--- src/rtl/bnn_argmax_result.sv ---
// rtl/bnn_argmax_result.sv - argmax over a streamed frame of BNN class scores
// Emits the winning class index as a one-cycle strobe; wrong-length frames report 4'hF.
module bnn_argmax_result #(
  parameter int NUM_CLASSES = 10,
  parameter int SCORE_W     = 8
) (
  input  logic               clk,
  input  logic               rst_n,
  input  logic               clear,
  input  logic               score_valid,
  output logic               score_ready,
  input  logic [SCORE_W-1:0] score_data,
  input  logic               score_last,
  output logic               result_ready,
  output logic [3:0]         result_out,
  output logic               frame_err,
  output logic               busy
);

  typedef enum logic [1:0] {S_IDLE, S_ACCUM, S_EMIT} state_t;

  localparam logic [3:0] NC     = 4'(NUM_CLASSES);
  localparam logic [4:0] NC_CNT = 5'(NUM_CLASSES);

  state_t             state_q, state_d;
  logic [SCORE_W-1:0] best_score_q, best_score_d;
  logic [3:0]         best_idx_q, best_idx_d;
  logic [3:0]         idx_q, idx_d;
  logic               len_err_q, len_err_d;
  logic [3:0]         result_out_q, result_out_d;
  logic               result_ready_q, result_ready_d;
  logic               frame_err_q, frame_err_d;
  logic               busy_q, busy_d;

  logic               accept;
  logic               err_next;
  logic [4:0]         count;

  assign score_ready = (state_q != S_EMIT);
  assign accept      = score_valid && score_ready;
  assign count       = {1'b0, idx_q} + 5'd1;

  always_comb begin
    state_d        = state_q;
    best_score_d   = best_score_q;
    best_idx_d     = best_idx_q;
    idx_d          = idx_q;
    len_err_d      = len_err_q;
    result_out_d   = result_out_q;
    result_ready_d = 1'b0;
    frame_err_d    = 1'b0;
    err_next       = len_err_q;

    case (state_q)
      S_IDLE, S_ACCUM: begin
        if (clear) begin
          state_d      = S_IDLE;
          idx_d        = 4'd0;
          best_score_d = '0;
          best_idx_d   = 4'd0;
          len_err_d    = 1'b0;
        end else if (accept) begin
          if (state_q == S_IDLE) begin
            best_score_d = score_data;
            best_idx_d   = 4'd0;
            err_next     = 1'b0;
          end else if (idx_q < NC) begin
            if (score_data > best_score_q) begin
              best_score_d = score_data;
              best_idx_d   = idx_q;
            end
          end else begin
            err_next = 1'b1;
          end
          idx_d = (idx_q == 4'd15) ? 4'd15 : idx_q + 4'd1;

          if (score_last) begin
            // count includes this beat; in IDLE idx_q is always 0 so count is 1
            err_next       = err_next || (count != NC_CNT);
            state_d        = S_EMIT;
            result_ready_d = 1'b1;
            frame_err_d    = err_next;
            result_out_d   = err_next ? 4'hF : best_idx_d;
          end else begin
            state_d = S_ACCUM;
          end
          len_err_d = err_next;
        end
      end
      default: begin
        state_d      = S_IDLE;
        len_err_d    = 1'b0;
        idx_d        = 4'd0;
        best_score_d = '0;
      end
    endcase

    busy_d = (state_d != S_IDLE);
  end

  always_ff @(posedge clk or negedge rst_n) begin
    if (!rst_n) begin
      state_q        <= S_IDLE;
      best_score_q   <= '0;
      best_idx_q     <= 4'd0;
      idx_q          <= 4'd0;
      len_err_q      <= 1'b0;
      result_out_q   <= 4'd0;
      result_ready_q <= 1'b0;
      frame_err_q    <= 1'b0;
      busy_q         <= 1'b0;
    end else begin
      state_q        <= state_d;
      best_score_q   <= best_score_d;
      best_idx_q     <= best_idx_d;
      idx_q          <= idx_d;
      len_err_q      <= len_err_d;
      result_out_q   <= result_out_d;
      result_ready_q <= result_ready_d;
      frame_err_q    <= frame_err_d;
      busy_q         <= busy_d;
    end
  end

  assign result_ready = result_ready_q;
  assign result_out   = result_out_q;
  assign frame_err    = frame_err_q;
  assign busy         = busy_q;

endmodule

--- config.mk ---
export PLATFORM = ihp-sg13g2
export DESIGN_NAME = bnn_argmax_result
export DESIGN_NICKNAME = d
export VERILOG_FILES = /design/src/rtl/bnn_argmax_result.sv
export SDC_FILE = /design/constraint.sdc
export NUM_CORES = 1
export LEC_CHECK = 0
export ABC_AREA = 1
export BUFFER_PORTS_ARGS = -buffer_cell sg13g2_buf_4
export CAP_MARGIN = 20
export CELL_PAD_IN_SITES_DETAIL_PLACEMENT = 0
export CELL_PAD_IN_SITES_GLOBAL_PLACEMENT = 1
export CORE_MARGIN = 17
export CORE_UTILIZATION = 44
export CTS_CLUSTER_SIZE = 5
export DETAILED_ROUTE_END_ITERATION = 10
export PLACE_DENSITY = 0.86
export SETUP_SLACK_MARGIN = 0.05
export SLEW_MARGIN = 20
export SYNTH_ARGS = -nofsm -noshare
export SYNTH_HDL_FRONTEND = slang
export SYNTH_SLANG_ARGS = --single-unit
--- constraint.sdc ---
create_clock -name clk -period 1.3 [get_ports clk]
set_input_delay 0.13 -clock clk [delete_from_list [all_inputs] [get_ports clk]]
set_output_delay 0.13 -clock clk [all_outputs]
set_load 0.02 [all_outputs]
### After elaboration in Yosys (flattened, before gate mapping)

Index checks and enable logic that the tools add are counted.

| word-level totals | value |
|---|---|
| flip-flop bits (word level) | 26 |
| input bits | 13 |
| output and inout port bits | 8 |
| word-level logic and storage cells | 67 |

| cells by class | value |
|---|---|
| add/subtract/negate cells | 2 |
| $lt $le $gt $ge | 2 |
| equal/unequal tests | 7 |
| multiplexer cells | 37 |
| bitwise gates (word level) | 1 |
| reductions and logical operators | 9 |

Operators by type and width:

| kind | count |
|---|---|
| two-way mux 8 bit | 6 |
| two-way mux 4 bit | 10 |
| two-way mux 1 bit | 17 |
| > comparator 8 bit | 1 |
| two-way mux 2 bit | 4 |
| != test 4 bit, second input constant | 2 |
| adder 4 x 1 -> 5 bit, second input constant | 1 |
| != test 5 x 4 -> 1 bit, second input constant | 1 |
| adder 4 x 1 -> 4 bit, second input constant | 1 |
| == test 4 bit, second input constant | 1 |
| less-than comparator 4 bit, second input constant | 1 |
| AND reduction 4 bit | 1 |
| nonzero test 2 bit | 2 |
| != test 3 bit, second input constant | 1 |
| AND reduction 3 bit | 1 |
| == test 2 x 1 -> 1 bit, second input constant | 1 |
| zero test 2 bit | 1 |
| != test 2 bit, second input constant | 1 |
| AND reduction 2 bit | 1 |
| OR reduction 2 bit | 1 |
| logical AND 1 bit | 1 |
| logical OR 1 bit | 1 |
| NOT 1 bit | 1 |

### Longest topological paths before layout

Gate-level depths: netlist of the first run.

| depth | value |
|---|---|
| word-level depth | 11 |
| gate-level depth with buffers | 14 |
| mapped depth without buffers | 13 |

### Worst setup path before layout of the first run

Ideal clock, no wire load.

| timing | value |
|---|---|
| kind | register to register |
| start | reg best_score_q[7] |
| end | reg best_score_q[0] |
| arrival time | 935 ps |
| data required time | 1182 ps |
| path slack | 247 ps |
| stages on the path, launching flop included | 13 |
| buffers on the path | 1 |
| clock period less this slack | 1053 ps |
| path through | dfrbpq_1 nor2_2 nor2_2 nor2b_2 nand2_1 nor2_2 nor2_2 nand2_2 nand2b_2 buf_8 nand2_2 nand2_1 nand2_1 |

| on the way | value |
|---|---|
| cells in the longest elaborated chain, start to end | 3 |

Ends and longest elaborated chain:

| what | line | text |
|---|---|---|
| from (decl) | 26 | `logic [SCORE_W-1:0] best_score_q, best_score_d;` |
| from (signal assigned) | 114 | `best_score_q <= best_score_d;` |
| > comparator 8 bit | 68 | `if (score_data > best_score_q) begin` |
| != test 4 bit (no source line) | n/a |  |
| AND reduction 3 bit (no source line) | n/a |  |

No other way between the ends.
A chain may end at the register's enable or synchronous reset.

### Worst setup path in the final report of the first run

| timing | value |
|---|---|
| start | reg best_score_q[4] |
| end | reg best_score_q[3] |

The elaborated chain is that of the path after synthesis.

==> results of run 1 <==
## per-stage QoR
stage / hold WS, ns / setup WS [ns]
after floorplan: 0.2097 / 0.2468
after global placement: 0.2830 / 0.1365
after detailed placement: 0.2834 / 0.07510
after CTS: 0.08583 / 0.06241
after global routing: 0.09110 / 0.04882
final: 0.08980 / 0.1436
## cell type report
| type | count | area share (%) |
|---|---|---|
| clock buffers | 5 | 2.367 |
| inverters | 27 | 5.325 |
| multi-input cells | 130 | 38.11 |
| repair buffers | 35 | 13.31 |
| flip-flops and latches | 25 | 40.35 |
| clock inverters | 3 | 0.5325 |
## sequential cells by signal, summed over array words and instances (netlist names)
name and cells:
result_out 4, len_err_q 1, frame_err 1, best_idx_q 4, result_ready 1, busy 1
state_q 1, idx_q 4, best_score_q 8
## critical path, cell delays in order, from the launching register on
cell	delay (ns)
dfrbpq_2	0.20
inv_2	0.03
nand2_2	0.03
o21ai_1	0.08
nor2_2	0.07
nor2b_2	0.11
nand2_1	0.06
nand2_2	0.05
nand2_2	0.07
nand2b_2	0.06
buf_4	0.10
buf_1	0.07
nand3_1	0.07
nand2_1	0.05
## power breakdown
group / switching (W) / total (W) / internal [W]
sequential: 0.0000161 / 0.00108 / 0.00106
clock: 0.000176 / 0.000325 / 0.000149
combinational: 0.000113 / 0.000194 / 0.0000814
total: 0.000305 / 0.00160 / 0.00130
## routing by layer
metal / up-vias / routed length, um
Metal1: 684 / -
Metal5: - / 0
Metal4: 0 / 165
Metal2: 555 / 2405
Metal3: 32 / 2070
## synth_stat cells
library cell	n
nor2b_1	4
and3_1	1
nor2_1	14
a21oi_1	10
a221oi_1	1
inv_1	23
nor4_1	1
o21ai_1	6
nand4_1	4
inv_4	2
nor2b_2	1
nand2b_2	1
a22oi_1	3
nand2_2	7
inv_2	2
nand3_1	17
nand2_1	47
nand2b_1	2
buf_8	1
dfrbpq_1	25
buf_1	1
nor3_1	1
xor2_1	2
nor2_2	8
## final timing paths
check                                      from              end  slack [ns]  cells past startpoint
max in group asynchronous                 rst_n  best_score_q[3]        0.84                      2
min in group asynchronous                 rst_n    best_idx_q[2]        0.14                      1
worst min register to register    best_idx_q[3]    best_idx_q[3]        0.30                      2
worst min-delay path                 score_last       state_q[0]        0.09                      2
worst max register to register  best_score_q[4]  best_score_q[3]        0.14                     13
worst max-delay path            best_score_q[4]  best_score_q[3]        0.14                     13
## cells by family after synthesis
group / count (synthesis) / synth area share [%]
DFF: 25 / 47.91
buffers and inverters: 29 / 7.523
AOI/OAI and AO/OA: 20 / 7.519
and+or+nand+nor: 108 / 35.91
xor gates and xnor gates: 2 / 1.136
## timing repair
item | in CTS | in global routing
resized for setup | 0 | 16
hold buffers | 0 | 0
setup endpoints to repair | 0 | 9
setup buffers | 0 | 8
hold endpoints to repair | 0 | 0
## cell usage in the layout, fill, tap and decap left out
master	n
nor2_1	13
nor2_2	9
a21oi_1	10
and3_1	1
nand2_2	11
nand3_1	17
o21ai_1	6
nor4_1	1
inv_4	2
buf_2	1
a22oi_1	3
buf_1	13
nor2b_1	3
nand4_1	4
xor2_1	2
nand2b_2	1
nand2_1	43
nor2b_2	2
inv_2	3
dfrbpq_1	18
inv_1	25
nor3_2	1
dfrbpq_2	7
nand2b_1	2
buf_4	26
a221oi_1	1
==> flow_summary.ini, run 1 <==
[die]
start_util_pct = 46.94
nWellTaps = 0
pin_count = 21
core_area_um2 = 5447
die_area_um2 = 12150
die_x_um = 110.2
row_count = 19
fp.dieH_um = 110.2

[clock_network]
cts_buffers = 5
clock_latency_ns = 0.20
cts_sinks = 25
ctsLongestPathBuffers = 2
cts_tree = built
cts_root_buffer = buf_4
htree_levels = 2
clkSlewWorstSetupHoldPaths_ns = 0.05

[critical_path]
crit_fanout = 4
start_kind = flop
worst-setup-path-type = reg -> reg
required_ns = 1.38
worstSetupEndpointType = flop
critPathArrivalTime_ns = 1.24

[timing]
hold_violations = 0
drv_fanout = 0
worst_slew_pin_slew_ns = 0.2491
rsz0062_at_grt = no
finalCritPeriodShare_pct = 88.95
finalSetupViolCount = 0
clock.fmax_mhz = 864.7
relSlewSlack_pct = 90.07
slew_viol_final = 0
fin_crit_ns = 1.156
tns_ns = 0
final.setup_skew_ns = 0.003235

[global_route]
overflow = 0
busiest_layer = Metal2
grt_start_max_net_pins = 9
antenna_found_initial = 0
grt_use_metal2_pct = 14.91
grt_usage_pct = 5.836
grt_util_metal4_pct = 0
grt_pass1_wl_um = 7862
globalRoutemetal3Util_pct = 9.163
grt_pass1_vias = 1335

[synthesis]
synth_area_leader_cell = dfrbpq_1
ys_seq_area_share_pct = 47.91
synthCells = 184
ys_ff_latch = 25
yosysUniqueCellTypes = 24
syn_area_um2 = 2556
yosys_warnings = 1
syn_nets = 197
syn_avg_cell_area_um2 = 13.89
synthTopCellsByArea = dfrbpq_1 (48%), nand2_1 (13%), nand3_1 (6.0%)
synth_top_area_share_pct = 47.91

[detailed_routing]
drt_iter0_markers = 121
via_count = 1271
viasPerCell = 5.649
ant_nets = 0
routed_wl_um = 4641
drc = 0
wire_per_inst_um = 20.63
drtPass1Iterations = 4

[finish]
postLayoutCoreUtil_pct = 56.30
multiInputGateArea_um2 = 1168
ff_latch_area_um2 = 1237
layoutNonFillerInstCount = 225
finalInstanceArea_um2 = 3066
diodes = 0
syn2layout_area_growth_pct = 19.94
finalNetCount = 237
layout-drive-gt1-share_pct = 28.00
fill_cells = 317

[status]
outcome = finished clean

[place]
dp_hpwl_um = 3623
dp.cells = 209
io_buffers = 20
placed_area_um2 = 2867
gp_congestion = 0.5014

[min_path]
worstHoldPathType = in -> reg

[flow_run]
maxCapViolations = 0

[power]
ir_worst_vdd_mv = 5.521
power.total_w = 0.001600
powerDensity_nw_per_um2 = 521.8
p_leak_nw = 161.6
(Power assumes the default switching activity.)
==> inputs of run 2 (changes only) <==
--- a/config.mk
+++ b/config.mk
@@ -6,7 +6,7 @@
 export NUM_CORES = 1
 export LEC_CHECK = 0
 export ABC_AREA = 1
-export BUFFER_PORTS_ARGS = -buffer_cell sg13g2_buf_4
+export BUFFER_PORTS_ARGS = -buffer_cell sg13g2_buf_2
 export CAP_MARGIN = 20
 export CELL_PAD_IN_SITES_DETAIL_PLACEMENT = 0
 export CELL_PAD_IN_SITES_GLOBAL_PLACEMENT = 1
==> run 2 against run 1 <==
- wire length shrank 0.99%
- global-route usage shrank 0.18 points
- highest routed layer unchanged
- critical path type unchanged
- cell count shrank 2.7%
==> flow_summary.ini, run 2 (synthesis gave the netlist of run 1 again) <==
[clock_network]
cts_sinks = 25
cts_root_buffer = buf_4
clock_latency_ns = 0.19
cts_buffers = 5
htree_levels = 2
cts_tree = built
clkSlewWorstSetupHoldPaths_ns = 0.05
ctsLongestPathBuffers = 2
hold_buffers = 0

[power]
p_sw_w = 0.0003041
p_int_w = 0.001282
ir_worst_vdd_mv = 5.769
sw_frac_of_total_pct = 19.17
combPwrFrac_pct = 11.5
clock_power_share_pct = 20.5
powerDensity_nw_per_um2 = 541.0
p_leak_nw = 166.6
power_frac_seq_pct = 68.0

[critical_path]
crit_start = best_score_q[1]
critPathArrivalTime_ns = 1.27
setup.worst_path.end = best_score_q[2]
required_ns = 1.38
rr_worst_depth = 13
start_kind = flop
worstSetupEndpointType = flop
worstReg2RegStart = best_score_q[1]
worst_r2r_endpoint = best_score_q[2]
rrSetupSlack_ns = 0.11
worst-setup-path-type = reg -> reg
crit_fanout = 8

[die]
die_area_um2 = 12150
fp.dieH_um = 110.2
nWellTaps = 0
row_count = 19
pin_count = 21
core_area_um2 = 5447
die_x_um = 110.2
start_util_pct = 46.94

[place]
io_buffers = 20
gp_congestion = 0.4915
dp_hpwl_um = 3683
placed_area_um2 = 2760

[timing]
finalSetupViolCount = 0
fin_crit_ns = 1.191
worst_slew_pin_slew_ns = 0.2386
finalCritPeriodShare_pct = 91.62
clock.fmax_mhz = 839.6
fin_hold_ws_ns = 0.08779
rsz0062_at_grt = no
slew_viol_final = 0
tns_ns = 0
relSlewSlack_pct = 90.48
hold_violations = 0
final.setup_skew_ns = 0.004245
drv_fanout = 0

[global_route]
overflow = 0
grt_start_max_net_pins = 9
antenna_found_initial = 0
grt_pass1_vias = 1295
grt_pass1_wl_um = 7740
grt_usage_pct = 5.658

[finish]
largest_reg_flops = 8
finalInstanceArea_um2 = 2932
final_common_cell = nand2_1
layout-drive-gt1-share_pct = 26.94
top_register = best_score_q
postLayoutCoreUtil_pct = 53.83
diodes = 0
syn2layout_area_growth_pct = 14.69
finalNetCount = 231
final_cell_mix = nand2_1 (43), inv_1 (26), dfrbpq_1 (22), buf_2 (20), nand3_1 (17)

[status]
outcome = finished clean

[detailed_routing]
drc = 0
viasPerCell = 5.694
drt_iter0_markers = 110
wire_per_inst_um = 20.98
via_count = 1247
drtPass1Iterations = 4
routed_wl_um = 4595
ant_nets = 0

[flow_run]
maxCapViolations = 0

[min_path]
worstHoldPathType = in -> reg
==> run 2: through the flow <==
stage | total power [W] | setup WS (ns) | std cells
floorplan | 0.001195 | 0.2468 | 184
global placement | 0.001251 | 0.1580 | 209
detailed placement | 0.001259 | 0.1347 | 209
CTS | 0.001580 | 0.1243 | 217
global route | 0.001650 | 0.03357 | 219
finish | 0.001586 | 0.1089 | 219
==> run 2: how the worst min path moves through the flow <==
stage                      end  slack, ns       startpoint  depth (start not counted)
6_report            state_q[0]       0.09       score_last                          2
5_1_grt             state_q[0]       0.09       score_last                          2
4_1_cts             state_q[0]       0.08       score_last                          2
3_5_place_dp     best_idx_q[2]       0.28    best_idx_q[2]                          2
3_3_place_gp   best_score_q[1]       0.28  best_score_q[1]                          2
2_1_floorplan       state_q[0]       0.21       score_last                          1
==> run 2: area by class of cell <==
type,count,area [um^2]
fillers,335,2515
flip-flops and latches,25,1230
multi-input cells,130,1172
repair buffers,29,279.4
inverters,27,161.5
clock buffers,5,72.58
clock inverters,3,16.33
==> run 2: critical path: stages (launching register included) <==
cell and delay (ns):
dfrbpq_2 0.20, inv_1 0.06, nand2_1 0.06, nand2_1 0.08, nor3_2 0.08, nand2_1 0.09
nor2_2 0.07, nor2_2 0.06, nand2_2 0.07, nand2b_2 0.08, nand2_2 0.05, buf_8 0.09
nand2_1 0.05, nand2_1 0.04
==> run 2: timing repair <==
item / in CTS / in global routing
resized for setup: 0 / 13
endpoints found under the setup margin: 0 / 11
endpoints found under the hold margin: 0 / 0
setup buffers: 0 / 2
==> run 2: power by group through the flow <==
stage               clock network, W  registers [W]  logic, W
CTS                         0.000334        0.00108  0.000170
detailed placement                 0        0.00109  0.000169
global placement                   0        0.00109  0.000163
floorplan                          0        0.00109  0.000106
finish                      0.000325        0.00108  0.000182
global route                0.000364        0.00108  0.000206
==> run 2: metal layers <==
| metal | vias to the layer above | global-route usage (%) | routed length, um |
|---|---|---|---|
| Metal1 | 673 | - | - |
| Metal2 | 550 | 15.02 | 2544 |
| Metal3 | 24 | 8.456 | 1944 |
| Metal4 | 0 | 0 | 106 |
| Metal5 | - | 0 | 0 |
==> inputs of run 3 (changes only) <==
--- a/config.mk
+++ b/config.mk
@@ -11,10 +11,13 @@
 export CELL_PAD_IN_SITES_DETAIL_PLACEMENT = 0
 export CELL_PAD_IN_SITES_GLOBAL_PLACEMENT = 1
 export CORE_MARGIN = 17
-export CORE_UTILIZATION = 44
+export CORE_UTILIZATION = 45
+export CTS_BUF_LIST = sg13g2_buf_2
 export CTS_CLUSTER_SIZE = 5
 export DETAILED_ROUTE_END_ITERATION = 10
-export PLACE_DENSITY = 0.86
+export PLACE_DENSITY = 0.87
+export RECOVER_POWER = 25
+export REMOVE_ABC_BUFFERS = 1
 export SETUP_SLACK_MARGIN = 0.05
 export SLEW_MARGIN = 20
 export SYNTH_ARGS = -nofsm -noshare
==> run 3 against run 2 <==
- total power decreased by 4.6%
- via count increased by 1.8%
- combinational power increased by 7%
- global-route usage is 0.098 points lower
- utilization rose by 1.7 points
- die area shrank 1.5%
- critical path type unchanged
- largest cell class unchanged
==> flow_summary.ini, run 3 (synthesis gave the netlist of run 1 again) <==
[clock_network]
hold_buffers = 0
cts_root_buffer = buf_2
clkSlewWorstSetupHoldPaths_ns = 0.08
ctsLongestPathBuffers = 2
htree_levels = 2
cts_tree = built
cts_sinks = 25
clock_latency_ns = 0.21
cts_buffers = 5

[finish]
final_common_cell = nand2_1
ff_latch_area_um2 = 1237
multiInputGateArea_um2 = 1187
finalNetCount = 239
top_register = best_score_q
syn2layout_area_growth_pct = 16.75
final_cell_mix = nand2_1 (38), inv_1 (26), buf_2 (24), dfrbpq_1 (18), nand3_1 (17)
layout-drive-gt1-share_pct = 29.52
diodes = 0
fill_cells = 321
largest_reg_flops = 8

[detailed_routing]
via_count = 1270
wire_per_inst_um = 20.52
drt_iter0_markers = 65
wl_metal3_um = 1980
wl_metal4_um = 61
drt-metal2-wl_um = 2602
drtPass1Iterations = 4
viasPerCell = 5.595
ant_nets = 0
routed_wl_um = 4658
drc = 0

[die]
row_count = 19
core_area_um2 = 5378
fp.dieH_um = 109.4
start_util_pct = 47.54
die_x_um = 109.4
nWellTaps = 0
pin_count = 21
die_area_um2 = 11960

[power]
ir_worst_vdd_mv = 6.253
p_leak_nw = 160.1
powerDensity_nw_per_um2 = 507.2
power.total_w = 0.001514

[min_path]
worstHoldPathType = in -> reg

[timing]
rsz0062_at_grt = yes
setup_ws_ns = 0.1236
slew_viol_final = 0
finalCritPeriodShare_pct = 90.50
relSlewSlack_pct = 91.03
fin_hold_ws_ns = 0.08349
finalSetupViolCount = 0
drv_fanout = 0
fin_crit_ns = 1.176
clock.fmax_mhz = 850.0
final.setup_skew_ns = 0.01329
tns_ns = 0
hold_violations = 0
worst_slew_pin_slew_ns = 0.2249

[status]
outcome = finished clean

[critical_path]
required_ns = 1.38
crit_fanout = 5
critPathArrivalTime_ns = 1.26
rrSetupSlack_ns = 0.12
worst-setup-path-type = reg -> reg
start_kind = flop
worstSetupEndpointType = flop

[flow_run]
maxCapViolations = 0

[place]
dp_hpwl_um = 3686
pre_cts_ws_ns = 0.05706
io_buffers = 20
gp_congestion = 0.4857

[global_route]
antenna_found_initial = 0
grt_pass1_vias = 1264
grt_start_max_net_pins = 9
grt_pass1_wl_um = 7401
grt_usage_pct = 5.560
overflow = 0
## run 3: changes by cell type in the layout (fill, tap and decap cells not counted), sizes merged
cell / change
buf: +8
## run 3: timing repair
item                                    CTS  global route
gates resized for setup                   0            22
endpoints found under the setup margin    0            12
hold endpoints to repair                  0             0
setup buffers                             0             9
## run 3: path summary, 6_finish.rpt
| path | start | cells past startpoint | to |
|---|---|---|---|
| setup / recovery | best_score_q[3] | 11 | best_idx_q[2] |
| hold / removal | score_last | 2 | state_q[0] |
| setup reg to reg | best_score_q[3] | 11 | best_idx_q[2] |
| hold reg to reg | best_idx_q[2] | 2 | best_idx_q[2] |
| max in group asynchronous | rst_n | 2 | best_score_q[5] |
| min in group asynchronous | rst_n | 1 | state_q[0] |
## run 3: final cells by class
cell class / instances / share of cell area, %
Sequential cell: 25 / 41.46
Clock buffer: 5 / 1.520
Clock inverter: 3 / 0.5471
Multi-Input combinational cell: 130 / 39.76
Timing Repair Buffer: 37 / 11.19
Inverter: 27 / 5.532
## run 3: critical path, cell delays in order (launching register included)
cell      delay, ns
dfrbpq_2       0.22
xor2_1         0.11
nor2_2         0.08
nand2_1        0.07
nand2_1        0.06
nand2_2        0.06
nand2_2        0.06
nand2_2        0.09
buf_1          0.10
nand2_2        0.04
nand4_1        0.11
nand2_1        0.06
## run 3: stage by stage
stage / util, % / std cells / area (um^2)
6_report: 55.50 / 227 / 2985
3_3_place_gp: 51.45 / 210 / 2767
2_1_floorplan: - / 182 / 2526
5_1_grt: 55.50 / 227 / 2985
4_1_cts: 52.60 / 218 / 2829
3_5_place_dp: 51.45 / 210 / 2767
## run 3: routing by layer
layer / GRT usage (%) / vias up / part of all wire, %
Metal1: - / 690 / -
Metal2: 14.23 / 559 / 56
Metal3: 8.734 / 19 / 43
Metal4: 0 / 2 / 1.3
Metal5: 0 / - / 0.28
## run 3: report_power, final
part / internal, W / total [W] / switching (W)
clock: 0.0000843 / 0.000245 / 0.000161
sequential: 0.00106 / 0.00107 / 0.0000166
combinational: 0.0000772 / 0.000195 / 0.000117
